`src/rtl/wb_pkg.sv`:
```
// wb_pkg: shared select codes, requester indices and FSM state type for the write-back arbiter.
package wb_pkg;
  localparam logic [3:0] SRC_ALU      = 4'd0;
  localparam logic [3:0] SRC_LOADSIZE = 4'd1;
  localparam logic [3:0] SRC_MEMDATA  = 4'd2;
  localparam logic [3:0] SRC_RD       = 4'd3;
  localparam logic [3:0] SRC_SE1_32   = 4'd4;
  localparam logic [3:0] SRC_CONST227 = 4'd5;
  localparam logic [3:0] SRC_REGB     = 4'd6;
  localparam logic [3:0] SRC_HI       = 4'd7;
  localparam logic [3:0] SRC_LO       = 4'd8;
  localparam logic [3:0] SRC_MAX      = SRC_LO;
  localparam int REQ_ALU  = 0;
  localparam int REQ_LOAD = 1;
  localparam int REQ_MDU  = 2;
  typedef enum logic {IDLE, WRITE} state_t;
  function automatic logic src_legal(input logic [3:0] s);
    return s <= SRC_MAX;
  endfunction
endpackage

```
`src/rtl/wb_rr_picker.sv`:
```
// wb_rr_picker: one-hot grant from a 3-bit request; fixed LOAD>MDU>ALU, or round robin when WB_RR_EN is defined.
module wb_rr_picker
  import wb_pkg::*;
(
`ifdef WB_RR_EN
  input  logic       clk,
  input  logic       reset_n,
`endif
  input  logic [2:0] req,
  output logic [2:0] gnt
);
`ifdef WB_RR_EN
  logic [1:0] ptr, idx1, idx2;
  // search order: ptr, then the next two indices modulo 3
  always_comb begin
    idx1 = ptr == 2'd2 ? 2'd0 : ptr + 2'd1;
    idx2 = ptr == 2'd0 ? 2'd2 : ptr - 2'd1;
    gnt  = req[ptr]  ? 3'b001 << ptr  :
           req[idx1] ? 3'b001 << idx1 :
           req[idx2] ? 3'b001 << idx2 : 3'b000;
  end
  always_ff @(posedge clk or negedge reset_n)
    if (!reset_n) ptr <= 2'(REQ_LOAD);
    else if (|gnt) ptr <= gnt[0] ? 2'd1 : gnt[1] ? 2'd2 : 2'd0;
`else
  assign gnt = req[REQ_LOAD] ? 3'b010 :
               req[REQ_MDU]  ? 3'b100 :
               req[REQ_ALU]  ? 3'b001 : 3'b000;
`endif
endmodule

```
`src/rtl/wb_arbiter.sv`:
```
// wb_arbiter: arbitrates three write-back requesters onto one register-file write port, latency 1.
// Round-robin arbitration is compiled in when WB_RR_EN is defined; fixed priority otherwise.
module wb_arbiter
  import wb_pkg::*;
(
  input  logic       clk,
  input  logic       reset_n,
  input  logic [2:0] req_valid,
  output logic [2:0] req_ready,
  input  logic [4:0] req0_dst,
  input  logic [4:0] req1_dst,
  input  logic [4:0] req2_dst,
  input  logic [3:0] req0_src,
  input  logic [3:0] req1_src,
  input  logic [3:0] req2_src,
  input  logic       wb_stall,
  output logic [3:0] MemtoReg,
  output logic [4:0] WriteReg,
  output logic       RegWrite,
  output logic       wb_busy,
  output logic       err_illegal
);
  state_t     state, state_nxt;
  logic [4:0] dst_q;
  logic [3:0] src_q;
  logic [2:0] gnt;
  logic       legal;
  // requests are masked in reset so req_ready is low regardless of clk
  wb_rr_picker u_picker (
`ifdef WB_RR_EN
    .clk     (clk),
    .reset_n (reset_n),
`endif
    .req     (req_valid & {3{reset_n & ~wb_stall}}),
    .gnt     (gnt)
  );
  assign req_ready = gnt;
  always_ff @(posedge clk or negedge reset_n)
    if (!reset_n) begin
      state <= IDLE;
      dst_q <= '0;
      src_q <= SRC_ALU;
    end else begin
      state <= state_nxt;
      if (|gnt) begin
        dst_q <= gnt[1] ? req1_dst : gnt[2] ? req2_dst : req0_dst;
        src_q <= gnt[1] ? req1_src : gnt[2] ? req2_src : req0_src;
      end
    end
  always_comb state_nxt = |gnt ? WRITE : IDLE;
  always_comb begin
    wb_busy     = state == WRITE;
    legal       = src_legal(src_q);
    RegWrite    = wb_busy & legal & |dst_q;
    MemtoReg    = wb_busy & legal ? src_q : SRC_ALU;
    WriteReg    = dst_q;
    err_illegal = wb_busy & ~legal;
  end
endmodule

```
`config.mk`:
```
export PLATFORM = ihp-sg13g2
export DESIGN_NAME = wb_arbiter
export DESIGN_NICKNAME = d
export VERILOG_FILES = /design/src/rtl/wb_pkg.sv /design/src/rtl/wb_rr_picker.sv /design/src/rtl/wb_arbiter.sv
export SDC_FILE = /design/constraint.sdc
export NUM_CORES = 1
export LEC_CHECK = 0
export ABC_CLOCK_PERIOD_IN_PS = 810
export BUFFER_PORTS_ARGS = -buffer_cell sg13g2_buf_2
export CAP_MARGIN = 15
export CELL_PAD_IN_SITES_DETAIL_PLACEMENT = 1
export CELL_PAD_IN_SITES_GLOBAL_PLACEMENT = 1
export CORE_MARGIN = 35
export CORE_UTILIZATION = 25
export CTS_BUF_LIST = sg13g2_buf_4
export CTS_CLUSTER_SIZE = 8
export DETAILED_ROUTE_END_ITERATION = 10
export PLACE_DENSITY = 0.76
export SLEW_MARGIN = 30
export SYNTH_ARGS = -nofsm -noshare
export SYNTH_HDL_FRONTEND = slang
export SYNTH_SLANG_ARGS = --single-unit
```
`constraint.sdc`:
```
create_clock -name clk -period 0.81 [get_ports clk]
set_input_delay 0.0405 -clock clk [delete_from_list [all_inputs] [get_ports clk]]
set_output_delay 0.0405 -clock clk [all_outputs]
set_load 0.03 [all_outputs]
```
`ihp-sg13g2_excerpts/config.mk`:
```
# Excerpt of ihp-sg13g2/config.mk
# A value set with ?= is a default, which the design's own settings replace.
export DONT_USE_CELLS += \
sg13g2_lgcp_1 \
sg13g2_sighold \
sg13g2_slgcp_1 \
sg13g2_dfrbp_2
export CORE_MARGIN ?= 17.5
export PLACE_DENSITY ?= 0.65
export MIN_ROUTING_LAYER    ?= Metal2
export MAX_ROUTING_LAYER    ?= Metal5
```
`ihp-sg13g2_excerpts/tech.lef`:
```
# Excerpt of ihp-sg13g2/lef/sg13g2_tech.lef
LAYER Metal1
  TYPE ROUTING ;
  DIRECTION HORIZONTAL ;
  PITCH 0.42 ;
  WIDTH 0.16 ;
END Metal1
LAYER Metal2
  TYPE ROUTING ;
  DIRECTION VERTICAL ;
  PITCH 0.48 ;
  WIDTH 0.20 ;
END Metal2
LAYER Metal3
  TYPE ROUTING ;
  DIRECTION HORIZONTAL ;
  PITCH 0.42 ;
  WIDTH 0.20 ;
END Metal3
LAYER Metal4
  TYPE ROUTING ;
  DIRECTION VERTICAL ;
  PITCH 0.48 ;
  WIDTH 0.20 ;
END Metal4
LAYER Metal5
  TYPE ROUTING ;
  DIRECTION HORIZONTAL ;
  PITCH 0.42 ;
  WIDTH 0.20 ;
END Metal5
# Excerpt of ihp-sg13g2/lef/sg13g2_stdcell.lef
SITE CoreSite
  CLASS CORE ;
  SIZE 0.48 BY 3.78 ;
END CoreSite
```
`ihp-sg13g2_excerpts/setRC.tcl`:
```
# Excerpt of ihp-sg13g2/setRC.tcl
# kohm/um and pF/um, for estimates until the routed wires are extracted.
set_layer_rc -layer Metal2 -resistance 2.53519E-03 -capacitance 1.69121E-04
set_layer_rc -layer Metal3 -resistance 1.54329E-03 -capacitance 1.82832E-04
set_layer_rc -layer Metal4 -resistance 6.31424E-04 -capacitance 1.66454E-04
set_layer_rc -layer Metal5 -resistance 6.84051E-04 -capacitance 8.57431E-05
set_wire_rc -signal -resistance 2.07259E-03 -capacitance 1.73072E-04
set_wire_rc -clock -resistance 2.48603E-03 -capacitance 1.44812E-04
```
`ihp-sg13g2_excerpts/cells.lib`:
```
/* Parts of the Liberty data used for synthesis and timing (excerpt, values as in the source). It
   holds, for a selection of cell families, the type with the most total area after synthesis (run
   1). Some cells of the worst setup path after synthesis (run 1) are included. Some of that path's
   arcs have their delay table, with only the index points near the path's slews and loads. Other
   cells, attributes and tables are omitted. */
/* ihp-sg13g2/lib/sg13g2_stdcell_typ_1p20V_25C.lib */
library (sg13g2_stdcell_typ_1p20V_25C) {
  delay_model : table_lookup;
  capacitive_load_unit (1,pf);
  leakage_power_unit : "1pW";
  time_unit : "1ns";
  voltage_unit : "1V";
  nom_temperature : 25;
  nom_voltage : 1.2;
  operating_conditions (sg13g2_stdcell_typ_1p20V_25C) {
    process : 1;
    temperature : 25;
    voltage : 1.2;
  }
  lu_table_template (TIMING_DELAY_7x7ds1) {
    variable_1 : input_net_transition;
    variable_2 : total_output_net_capacitance;
  }
  cell (sg13g2_a22oi_1) {
    area : 10.8486;
    cell_leakage_power : 138.865;
    pin (Y) {
      direction : "output";
      function : "!((A1*A2)+(B1*B2))";
    }
    pin (A1) {
      direction : "input";
      capacitance : 0.00310361;
    }
    pin (A2) {
      direction : "input";
      capacitance : 0.00309569;
    }
    pin (B1) {
      direction : "input";
      capacitance : 0.00303787;
    }
    pin (B2) {
      direction : "input";
      capacitance : 0.00301539;
    }
  }
  cell (sg13g2_and2_1) {
    area : 9.072;
    pin (X) {
      direction : "output";
      function : "(A*B)";
      timing () {
        related_pin : "B";
        timing_sense : positive_unate;
        timing_type : combinational;
        cell_rise (TIMING_DELAY_7x7ds1) {
          index_1 ("0.0186, 0.0966, 0.174");
          index_2 ("0.001, 0.0234, 0.039, 0.0648");
          values ( \
            "0.0708644, 0.139707, 0.183297, 0.254913", \
            "0.101782, 0.171414, 0.21506, 0.286705", \
            "0.12286, 0.19369, 0.237393, 0.309169" \
          );
        }
      }
    }
    pin (A) {
      direction : "input";
      capacitance : 0.00254256;
    }
    pin (B) {
      direction : "input";
      capacitance : 0.00253612;
    }
  }
  cell (sg13g2_dfrbpq_1) {
    area : 48.9888;
    cell_leakage_power : 510.516;
    pin (Q) {
      direction : "output";
      function : "IQ";
      timing () {
        related_pin : "CLK";
        timing_sense : non_unate;
        timing_type : rising_edge;
        cell_fall (TIMING_DELAY_7x7ds1) {
          index_1 ("0.0186, 0.0966");
          index_2 ("0.001, 0.0234");
          values ( \
            "0.154285, 0.209118", \
            "0.191894, 0.246853" \
          );
        }
      }
    }
    pin (CLK) {
      direction : "input";
      capacitance : 0.00276968;
    }
    pin (D) {
      direction : "input";
      capacitance : 0.00141962;
    }
    pin (RESET_B) {
      direction : "input";
      capacitance : 0.00508666;
    }
    ff (IQ,IQN) {
      clear : "RESET_B'";
      clocked_on : "CLK";
      next_state : "D";
    }
  }
  cell (sg13g2_nand2b_1) {
    area : 9.072;
    pin (Y) {
      direction : "output";
      function : "!(!A_N*B)";
      timing () {
        related_pin : "A_N";
        timing_sense : positive_unate;
        timing_type : combinational;
        cell_rise (TIMING_DELAY_7x7ds1) {
          index_1 ("0.0186, 0.0966");
          index_2 ("0.001, 0.0234, 0.039");
          values ( \
            "0.0520899, 0.117563, 0.161084", \
            "0.0854411, 0.151485, 0.195193" \
          );
        }
      }
    }
    pin (A_N) {
      direction : "input";
      capacitance : 0.00224218;
    }
    pin (B) {
      direction : "input";
      capacitance : 0.00302537;
    }
  }
  cell (sg13g2_nand3b_1) {
    area : 12.7008;
    cell_leakage_power : 134.524;
    pin (Y) {
      direction : "output";
      function : "!(!A_N*B*C)";
    }
    pin (A_N) {
      direction : "input";
      capacitance : 0.00222256;
    }
    pin (B) {
      direction : "input";
      capacitance : 0.00297309;
    }
    pin (C) {
      direction : "input";
      capacitance : 0.00298984;
    }
  }
  cell (sg13g2_nor3_1) {
    area : 9.072;
    pin (Y) {
      direction : "output";
      function : "!(A+B+C)";
      timing () {
        related_pin : "A";
        timing_sense : negative_unate;
        timing_type : combinational;
        cell_rise (TIMING_DELAY_7x7ds1) {
          index_1 ("0.0186, 0.0966, 0.174");
          index_2 ("0.001, 0.0234");
          values ( \
            "0.0767666, 0.275602", \
            "0.10234, 0.302984", \
            "0.117871, 0.324683" \
          );
        }
      }
    }
    pin (A) {
      direction : "input";
      capacitance : 0.00301098;
    }
    pin (B) {
      direction : "input";
      capacitance : 0.00302226;
    }
    pin (C) {
      direction : "input";
      capacitance : 0.00289876;
    }
  }
  cell (sg13g2_or2_1) {
    area : 9.072;
    cell_leakage_power : 114.895;
    pin (X) {
      direction : "output";
      function : "(A+B)";
    }
    pin (A) {
      direction : "input";
      capacitance : 0.00246875;
    }
    pin (B) {
      direction : "input";
      capacitance : 0.00229712;
    }
  }
}
```
* Yosys cells after proc, flatten, opt, wreduce, memory -nomap -nowiden
Index checks and enable logic that the tools add are counted.
Operators by class: bitwise logic cells 7, mux-type cells 9, $lt $le $gt $ge 1, reduce and logical (&&, ||, !) cells 2
Operators by type and width (number):
- $mux W4 | 3
- $mux W5 | 2
- $mux W3 | 2
- $reduce_or A5 Y1 | 1
- $and A1 B1 Y1 | 4
- $le A4 B4 Y1 const B | 1
- $and A3 B3 Y3 | 1
- $reduce_or A3 Y1 | 1
- $mux W1 | 2
- $not A1 Y1 | 2
Storage, ports and cells: register bits after elaboration 10, output and inout port bits 15, input port bits 33

* Depth between registers and ports, before layout
Gate-level depths: netlist (run 1).
word-level depth 8, depth in mapped cells 6, mapped depth without buffers 4

* Hierarchy
Synthesis (run 1) repeated with hierarchy kept, for this count alone.
Second synthesis, totals: cells, all modules 69, area, all modules 1097.0 um^2
By module, submodules not included:
- wb_arbiter | instances 1, area each 1057.1 um^2, cells an instance 65
- wb_rr_picker | instances 1, area each 39.9 um^2, cells an instance 4

* Worst setup path before layout (run 1)
Ideal clock, no wire load.
kind register to output, from reg src_q[2], to out MemtoReg[0], data arrival time 0.640 ns, path slack 0.130 ns, cell stages (with the launch flop) 5, data required time 0.769 ns, buffers on the path 0, cell sequence dfrbpq_1 > nor3_1 > nand2b_1 > and2_1 > and2_1
Between the ends: longest elaborated chain between the ends 3
RTL lines:
- start, declared | line wb_arbiter.sv:25 | logic [3:0] src_q;
- start signal, assigned | line wb_arbiter.sv:47 | src_q <= gnt[1] ? req1_src : gnt[2] ? req2_src : req0_src;
- $le A4 B4 Y1 | line wb_pkg.sv:18 | return s <= SRC_MAX;
- $and A1 B1 Y1 | line wb_arbiter.sv:55 | MemtoReg = wb_busy & legal ? src_q : SRC_ALU;
- $mux W4 | line wb_arbiter.sv:55
- end, declared | line wb_arbiter.sv:17 | output logic [3:0] MemtoReg,
Every way passes these cells.

* Worst setup path in the final report (run 1)
from reg src_q[2], to out MemtoReg[2]
Between the ends: longest elaborated chain between the ends 3
RTL lines (line):
- $le A4 B4 Y1 | wb_pkg.sv:18
- $and A1 B1 Y1 | wb_arbiter.sv:55
- $mux W4 (*) | wb_arbiter.sv:55
Every way passes the cells marked *; elsewhere a longest branch is shown, timed or not.

* Cells and area after synthesis (run 1), for the excerpt's cell types
Instances and area:
- dfrbpq_1 | number 10, total area 489.9 um^2
- nand3b_1 | number 9, total area 114.3 um^2
- a22oi_1 | number 9, total area 97.6 um^2
- or2_1 | number 9, total area 81.6 um^2
- and2_1 | number 7, total area 63.5 um^2
- nor3_1 | number 3, total area 27.2 um^2
- nand2b_1 | number 2, total area 18.1 um^2
- other types (12) | number 35, total area 324.8 um^2
- all cells | number 84, total area 1217.1 um^2

* Slew, load and delay along the worst setup path after synthesis (run 1)
Ideal clock, no wire load.
Start of the path: kind register to output, launch clock arrival 0.0000 ns
Arc by arc:
- dfrbpq_1 | pins CLK to Q, edge in and out rise to fall, slew at the input 0.0000 ns, load capacitance 0.0085 pF, cell delay 0.1638 ns, arrival at the output 0.1638 ns
- nor3_1 | pins A to Y, edge in and out fall to rise, slew at the input 0.0361 ns, load capacitance 0.0023 pF, cell delay 0.0938 ns, arrival at the output 0.2576 ns
- nand2b_1 | pins A_N to Y, edge in and out rise to rise, slew at the input 0.0711 ns, load capacitance 0.0056 pF, cell delay 0.0880 ns, arrival at the output 0.3456 ns
- and2_1 | pins B to X, edge in and out rise to rise, slew at the input 0.0402 ns, load capacitance 0.0129 pF, cell delay 0.1161 ns, arrival at the output 0.4617 ns
- and2_1 | pins B to X, edge in and out rise to rise, slew at the input 0.0677 ns, load capacitance 0.0300 pF, cell delay 0.1781 ns, arrival at the output 0.6399 ns
End of the path: data arrival time 0.6399 ns, data required time 0.7695 ns, path slack 0.1296 ns

==> results of run 1 <==
-- metal layers --
layer   track usage (%)  vias to the layer above  share of wire [%]
Metal5                0                        -                  0
Metal4                0                        0               0.11
Metal3             4.98                        2                 44
Metal2             7.52                      344                 56
Metal1                -                      417                  -
-- layout make-up --
type / instances / share of cell area (%)
multi-input cells: 65 / 35.9
repair buffers: 61 / 34.1
flip-flops and latches: 10 / 26.5
clock buffers: 3 / 2.33
inverters: 4 / 1.17
-- cell usage after synthesis --
library cell	count	area, µm²
nor3_1	3	27.2
buf_4	1	14.5
buf_1	2	14.5
nand3b_1	9	114
buf_8	1	23.6
nor2b_2	1	12.7
nor4_1	2	21.8
and2_1	7	63.5
nand3_1	9	81.6
a22oi_1	9	97.6
nand2_1	9	65.3
nand2b_2	2	29.0
or2_1	9	81.6
nand2b_1	2	18.1
inv_1	4	21.8
buf_2	1	9.07
nor3_2	1	16.3
nor2_1	2	14.5
dfrbpq_1	10	490
-- cell families after synthesis --
logic type / count (synthesis) / synth area share [%]
simple gates: 56 / 44.9
flops: 10 / 40.2
compound gates: 9 / 8.02
buf+inv: 9 / 6.86
-- power by group through the flow --
stage	Clock, W	Combinational (W)	Sequential (W)
6_report	0.000241	0.000380	0.000805
5_1_grt	0.000266	0.000411	0.000810
4_1_cts	0.000244	0.000375	0.000800
3_5_place_dp	0	0.000334	0.000803
3_3_place_gp	0	0.000323	0.000801
2_1_floorplan	0	0.000139	0.000834
-- repair_timing --
| action | 4_1_cts | 5_1_grt |
|---|---|---|
| setup endpoints to repair | 5 | 6 |
| pin swaps | 4 | 0 |
| setup buffers | 3 | 0 |
| gates resized for setup | 14 | 6 |
-- registers in the layout, indices dropped and copies added (netlist names) --
name / flops
WriteReg: 5
wb_busy: 1
src_q: 4
-- final timing paths --
kind	startpoint	end	slack, ns	cells past startpoint
worst max register to register	src_q[0]	src_q[0]	0.28	3
min in group clk	req1_dst[2]	WriteReg[2]	0.07	3
worst min register to register	src_q[3]	src_q[3]	0.34	2
worst min-delay path	reset_n	WriteReg[4]	0.07	1
max in group asynchronous	reset_n	src_q[3]	0.45	2
worst max-delay path	src_q[2]	MemtoReg[2]	-0.09	5
-- critical path: cells and delay by family, from the launching register on --
kind,cells,cell delay [ns]
AND/OR/NAND/NOR,4,0.42
flip-flops,1,0.19
buffers and inverters,1,0.09
-- metrics by stage --
stage / hold WS (ns) / worst slack (ns) / power (W)
finish: 0.0677 / -0.0888 / 0.00143
floorplan: 0.138 / 0.130 / 0.000973
global route: 0.0598 / -0.146 / 0.00149
global placement: 0.237 / 0.0266 / 0.00112
CTS: 0.0656 / -0.0949 / 0.00142
detailed placement: 0.240 / 0.00880 / 0.00114
==> metrics.csv, run 1 <==
metric,value,unit
crit_slowest_cell,dfrbpq_2,
first_pass_iters,3,
initial_core_util,27.2,%
ys_ff_latch,10,
pwr-share-seq,56.4,%
syn_area,1220,µm²
timing.final.ws_setup,-0.0888,ns
antenna_cells,0,
clock_sinks,10,
slowest_delay,0.19,ns
fin_worst_skew,0,ns
final_common_cell,buf_2,
fp.dieH,140,µm
wl_metal4,5,µm
wl_metal2,2520,µm
multi_input_area,670,µm²
dp_hpwl,4010,µm
placed_cells,137,
min_path_type,input port to async pin,
grt_pass1_vias,880,
final_cell_count_no_fill,143,
worstMarginPinSlew,0.224,ns
root_buffer,buf_4,
dpl_cell_area,1680,µm²
grt_antenna_before_repair,0,
final_cell_mix,"buf_2, buf_1",
drv_cap,0,
drt_wl_total,4510,µm
n_fill_cell,342,
fmax,1110,MHz
grt_first_pass_wirelength,6340,µm
ant_nets,0,
crit_path_cell_trace,nor3_2 -> nand2b_1 -> and2_2 -> and2_1 -> buf_8,
swShare,23.6,%
vias,763,
yosysWarnings,1,
maxSlewHeadroom,91.0,%
dr_wl_metal3,1980,µm
port-buffer-count,47,
grt_max_degree,9,
setup-violations-final,5,
cts.clk_slew.worst_paths,0.04,ns
internal-power,0.00109,W
rsz0062_at_grt,yes,
drt-initial-drc-count,31,
rows,17,
h-tree-depth,1,
cts_tree,built,
post-route-util,41.7,%
synthCells,84,
numCtsBuffers,3,
drcViolationCount,0,
die_area,19500,µm²
comb_power_share,26.7,%
die_w,140,µm
vdd_ir_drop_max,3.43,mV
taps,0,
core_area,4470,µm²
hold_violations,0,
drive_above_1_share,46.2,%
place.gp.congestion,0.541,
yosysUniqueCellTypes,19,
clock_latency,0.17,ns
status,"complete, but fails checks",
powerDensity,764,nW/µm²
end_kind,output pin,
cp_max_fo,5,
area_delta_synth_final,53.4,%
clk_path_buf_depth,2,
ctsHoldBuffers,0,
routed_via_density,5.34,
p_switching,0.000337,W
drv_fanout,0,
grt_overflow,0,
finalCriticalPeriod,0.899,ns
critPathKind,flip-flop to output pin,
period_share,111,%
grt.total_usage,3.06,%
seq_area,495,µm²
arrival,0.86,ns
pin_count,48,
p_clk_share,16.9,%
syn_nets,117,
final_net_count,178,
violations,negative setup slack,
slew_violations,0,
syn_area_per_cell,14.5,µm²
wl_per_cell,31.6,µm
critPathLaunchType,flip-flop,
leakagePower,160,nW
fin_tns_setup,-0.426,ns
critical_path_required,0.77,ns
final_area,1870,µm²
synth-seq-area-share,40.2,%
Note: power is estimated with default switching activity, not from simulation.
==> inputs of run 2 (changes only) <==
==> constraint.sdc (replaced) <==
create_clock -name clk -period 0.81 [get_ports clk]
set_input_delay 0.162 -clock clk [delete_from_list [all_inputs] [get_ports clk]]
set_output_delay 0.162 -clock clk [all_outputs]
set_load 0.03 [all_outputs]
==> metrics.csv, run 2 (same netlist as run 1, synthesis figures left out) <==
metric,value,unit,change
status,"complete, but fails checks",,
violations,negative setup slack,,
min_path_type,input port to flip-flop,,
die_w,140,µm,unchanged
fp.dieH,140,µm,unchanged
pin_count,48,,unchanged
drive_above_1_share,46.9,%,+0.72 points
place.gp.congestion,0.550,,+1.8%
taps,0,,unchanged
ctsHoldBuffers,0,,unchanged
seq_area,495,µm²,unchanged
setup-violations-final,6,,+1
wl_per_cell,28.6,µm,-9.4%
hold_violations,0,,unchanged
routed_via_density,5.09,,-4.5%
rsz0062_at_grt,yes,,
final_net_count,195,,+9.6%
drv_cap,0,,unchanged
worstMarginPinSlew,0.208,ns,-0.0169 ns
clk_path_buf_depth,2,,unchanged
final_common_cell,buf_2,,
critical_path_required,0.65,ns,-0.12 ns
initial_core_util,27.2,%,unchanged
cp_top_family,simple AND/OR/NAND/NOR gates,,
clock_latency,0.16,ns,about the same
cts.clk_slew.worst_paths,0.04,ns,about the same
grt_max_degree,9,,unchanged
hold_depth,3,,
period_share,129,%,+18 points
crit_path_cell_trace,nor3_2 -> nand2b_1 -> and2_2 -> and2_1 -> buf_8,,
cp.buffers_inverters,1,,unchanged
vias,815,,+6.8%
reg2reg_depth,4,,+1
dpl_cell_area,1860,µm²,+10%
first_pass_iters,4,,+1
maxSlewHeadroom,91.7,%,+0.67 points
port-buffer-count,47,,unchanged
cp_max_fo,5,,unchanged
slew_violations,0,,unchanged
timing.final.ws_setup,-0.238,ns,-0.150 ns
drt_wl_total,4580,µm,+1.4%
largest_reg_flops,5,,unchanged
antenna_cells,0,,unchanged
root_buffer,buf_4,,
drt-initial-drc-count,23,,-26%
fin_worst_skew,0,ns,unchanged
multi_input_area,679,µm²,+1.4%
die_area,19500,µm²,unchanged
h-tree-depth,1,,unchanged
grt.total_usage,3.05,%,-0.015 points
arrival,0.89,ns,+0.03 ns
core_area,4470,µm²,unchanged
dp_hpwl,4030,µm,+0.63%
grt_antenna_before_repair,0,,unchanged
ant_nets,0,,unchanged
cts_tree,built,,
critPathKind,flip-flop to output pin,,
crit_slowest_cell,dfrbpq_2,,
drv_fanout,0,,unchanged
final_cell_mix,"buf_2, buf_1, buf_8",,
grt_pass1_vias,963,,+9.4%
final_area,2100,µm²,+13%
grt_overflow,0,,unchanged
slowest_delay,0.19,ns,about the same
finalCriticalPeriod,1.05,ns,+0.150 ns
crit_cells,5,,unchanged
area_delta_synth_final,72.7,%,
drcViolationCount,0,,unchanged
vdd_ir_drop_max,6.81,mV,+98%
end_kind,output pin,,
fmax,954,MHz,-14%
powerDensity,692,nW/µm²,-9.4%
critPathLaunchType,flip-flop,,
grt_first_pass_wirelength,6420,µm,+1.2%
finalPower,0.00146,W,+2.0%
clock_sinks,10,,unchanged
numCtsBuffers,3,,unchanged
leakagePower,151,nW,-5.6%
rows,17,,unchanged
n_fill_cell,329,,-3.8%
run 2: cell count changes in the layout (fill, tap and decap cells not counted), sizes merged:
cell,delta
buf,+17
run 2: cell type report:
cell class                      instances  share of cell area [%]
Inverter                                4                    1.04
Multi-Input combinational cell         65                    32.3
Timing Repair Buffer                   78                    41.1
Sequential cell                        10                    23.6
Clock buffer                            3                    2.07
run 2: metal layers:
metal	vias to the layer above	track usage, %	routed length [µm]	share of wire, %
Metal5	-	0	0	0
Metal4	0	0	15	0.33
Metal3	4	5.65	2300	50
Metal2	354	6.62	2260	49
Metal1	457	-	-	-
run 2: path summary, 6_finish.rpt:
path,start,end,slack (ns)
worst min-delay path,req1_dst[4],WriteReg[4],0.20
max in group asynchronous,reset_n,src_q[1],0.25
worst min register to register,WriteReg[1],WriteReg[1],0.34
worst max-delay path,src_q[1],MemtoReg[3],-0.24
worst max register to register,src_q[1],src_q[1],0.21
min in group asynchronous,reset_n,WriteReg[3],0.28
run 2: worst register-to-register path, delay by kind of cell (launching register included):
kind	cells	stage delay (ns)
AOI/OAI and AO/OA	1	0.09
buffers and inverters	2	0.15
DFF	1	0.19
and+or+nand+nor	1	0.06
run 2: power breakdown:
part           total [W]  switching (W)  internal (W)
registers       0.000794      0.0000280      0.000766
logic           0.000438       0.000209      0.000229
clock network   0.000223      0.0000879      0.000135
total            0.00146       0.000325       0.00113
run 2: through the flow:
step / setup TNS, ns / setup slack (ns) / hold slack (ns) / instances / utilization (%)
after floorplan: 0 / 0.00814 / 0.259 / 84 / -
final: -1.35 / -0.238 / 0.202 / 160 / 47.0
after global placement: -0.476 / -0.0497 / 0.323 / 150 / 41.5
after global routing: -1.71 / -0.299 / 0.210 / 160 / 47.0
after CTS: -1.04 / -0.191 / 0.197 / 153 / 44.3
after detailed placement: -0.716 / -0.0704 / 0.331 / 150 / 41.5
run 2: what timing repair did:
action / 4_1_cts / 5_1_grt
setup buffers: 2 / 7
pin swaps: 6 / 5
resized for setup: 14 / 12
endpoints found under the setup margin: 8 / 8
==> inputs of run 3 (changes only) <==
Settings changed: CORE_MARGIN 35 to unset, MAX_ROUTING_LAYER set to Metal4.
==> metrics.csv, run 3 (same netlist as run 1, synthesis figures left out) <==
metric,value,unit,change
grt_antenna_before_repair,0,,unchanged
hold_violations,0,,unchanged
final_common_cell,buf_2,,
die_w,105,µm,-25%
port-buffer-count,47,,unchanged
final_cell_mix,"buf_2, buf_1, buf_8",,
routed_via_density,5.12,,+0.55%
vdd_ir_drop_max,3.27,mV,-52%
end_kind,output pin,,
grtUsagemetal4,0,%,unchanged
violations,negative setup slack,,
finalCriticalPeriod,1.07,ns,+0.0190 ns
timing.final.ws_setup,-0.257,ns,-0.0190 ns
fin_worst_skew,0,ns,unchanged
use_metal2,14.6,%,+8.0 points
finalPower,0.00147,W,+1.1%
vias,799,,-2.0%
pin_count,48,,unchanged
holdWs,0.195,ns,-0.00713 ns
grt.total_usage,7.17,%,+4.1 points
fp.dieH,105,µm,-25%
worstMarginPinSlew,0.200,ns,-0.00749 ns
rsz0062_at_grt,yes,,
ant_nets,0,,unchanged
grt-busiest-layer,Metal2,,
grt_max_degree,9,,unchanged
multi_input_area,680,µm²,+0.27%
powerDensity,709,nW/µm²,+2.4%
clock_sinks,10,,unchanged
first_pass_iters,4,,unchanged
leakagePower,166,nW,+9.7%
dp_hpwl,3410,µm,-16%
critPathLaunchType,flip-flop,,
cts_tree,built,,
n_fill_cell,353,,+7.3%
grt_pass1_vias,857,,-11%
drt_wl_total,4060,µm,-11%
final_net_count,191,,-2.1%
clk_path_buf_depth,2,,unchanged
fin_tns_setup,-1.37,ns,-0.0190 ns
setup-violations-final,6,,unchanged
arrival,0.91,ns,+0.02 ns
drive_above_1_share,44.9,%,-2.0 points
seq_area,495,µm²,unchanged
initial_core_util,25.9,%,-1.3 points
period_share,132,%,+2.3 points
place.gp.congestion,0.672,,+22%
min_path_type,input port to flip-flop,,
clock_latency,0.16,ns,about the same
core_area,4700,µm²,+5.2%
status,"complete, but fails checks",,
die_area,11000,µm²,-44%
rows,18,,+1
post-route-util,44.1,%,-2.9 points
antenna_cells,0,,unchanged
area_delta_synth_final,70.5,%,
h-tree-depth,1,,unchanged
use_metal3,6.95,%,+1.3 points
root_buffer,buf_4,,
drv_fanout,0,,unchanged
drt-initial-drc-count,49,,+110%
numCtsBuffers,3,,unchanged
largest_reg_flops,5,,unchanged
grt_first_pass_wirelength,6010,µm,-6.3%
critical_path_required,0.65,ns,about the same
grt_overflow,0,,unchanged
drv_cap,0,,unchanged
cp_max_fo,5,,unchanged
drcViolationCount,0,,unchanged
wl_per_cell,26.0,µm,-9.0%
maxSlewHeadroom,92.0,%,+0.30 points
place_ws,-0.140,ns,-0.0700 ns
cts.clk_slew.worst_paths,0.04,ns,about the same
slew_violations,0,,unchanged
fmax,937,MHz,-1.8%
critPathKind,flip-flop to output pin,,
taps,0,,unchanged
-- run 3: cell count changes in the layout (fill, tap and decap cells not counted), sizes merged --
cell and change:
buf -4
-- run 3: repair_timing --
| item | in CTS | in global routing |
|---|---|---|
| setup buffers | 4 | 4 |
| gates resized for setup | 15 | 10 |
| hold buffers | 0 | 0 |
| endpoints found under the setup margin | 8 | 12 |
| pin swaps | 4 | 7 |
-- run 3: metrics by stage --
step                      std cells  area, µm²
after floorplan                  84       1240
after global placement          148       1820
final                           156       2080
after CTS                       154       1970
after global routing            156       2080
after detailed placement        148       1820
-- run 3: metal layers --
| layer | wire length [µm] | vias to the layer above |
|---|---|---|
| Metal1 | - | 444 |
| Metal2 | 2410 | 350 |
| Metal3 | 1580 | 5 |
| Metal4 | 65 | 0 |
| Metal5 | 0 | - |
-- run 3: area by class of cell --
cell class                      instances  area share, %
Timing Repair Buffer                   74           40.2
Multi-Input combinational cell         65           32.8
Sequential cell                        10           23.9
Clock buffer                            3           2.10
Inverter                                4           1.05
-- run 3: final timing paths --
path / cells after the start / endpoint / from / slack [ns]
setup / recovery: 5 / MemtoReg[1] / src_q[1] / -0.26
hold / removal: 3 / src_q[3] / req1_src[3] / 0.19
setup reg to reg: 5 / src_q[1] / src_q[1] / 0.15
hold reg to reg: 2 / WriteReg[2] / WriteReg[2] / 0.33
max in group asynchronous: 2 / WriteReg[4] / reset_n / 0.40
min in group asynchronous: 2 / src_q[2] / reset_n / 0.27
-- run 3: where the power goes --
| group | total, W | switching (W) | internal, W |
|---|---|---|---|
| registers | 0.000798 | 0.0000321 | 0.000766 |
| logic | 0.000431 | 0.000204 | 0.000227 |
| clock network | 0.000243 | 0.000107 | 0.000136 |
-- run 3: critical path: stages (launching register included) --
cell and delay (ns):
dfrbpq_2 0.19, nor3_2 0.09, nand2b_2 0.11, and2_2 0.13, and2_2 0.13, buf_8 0.08
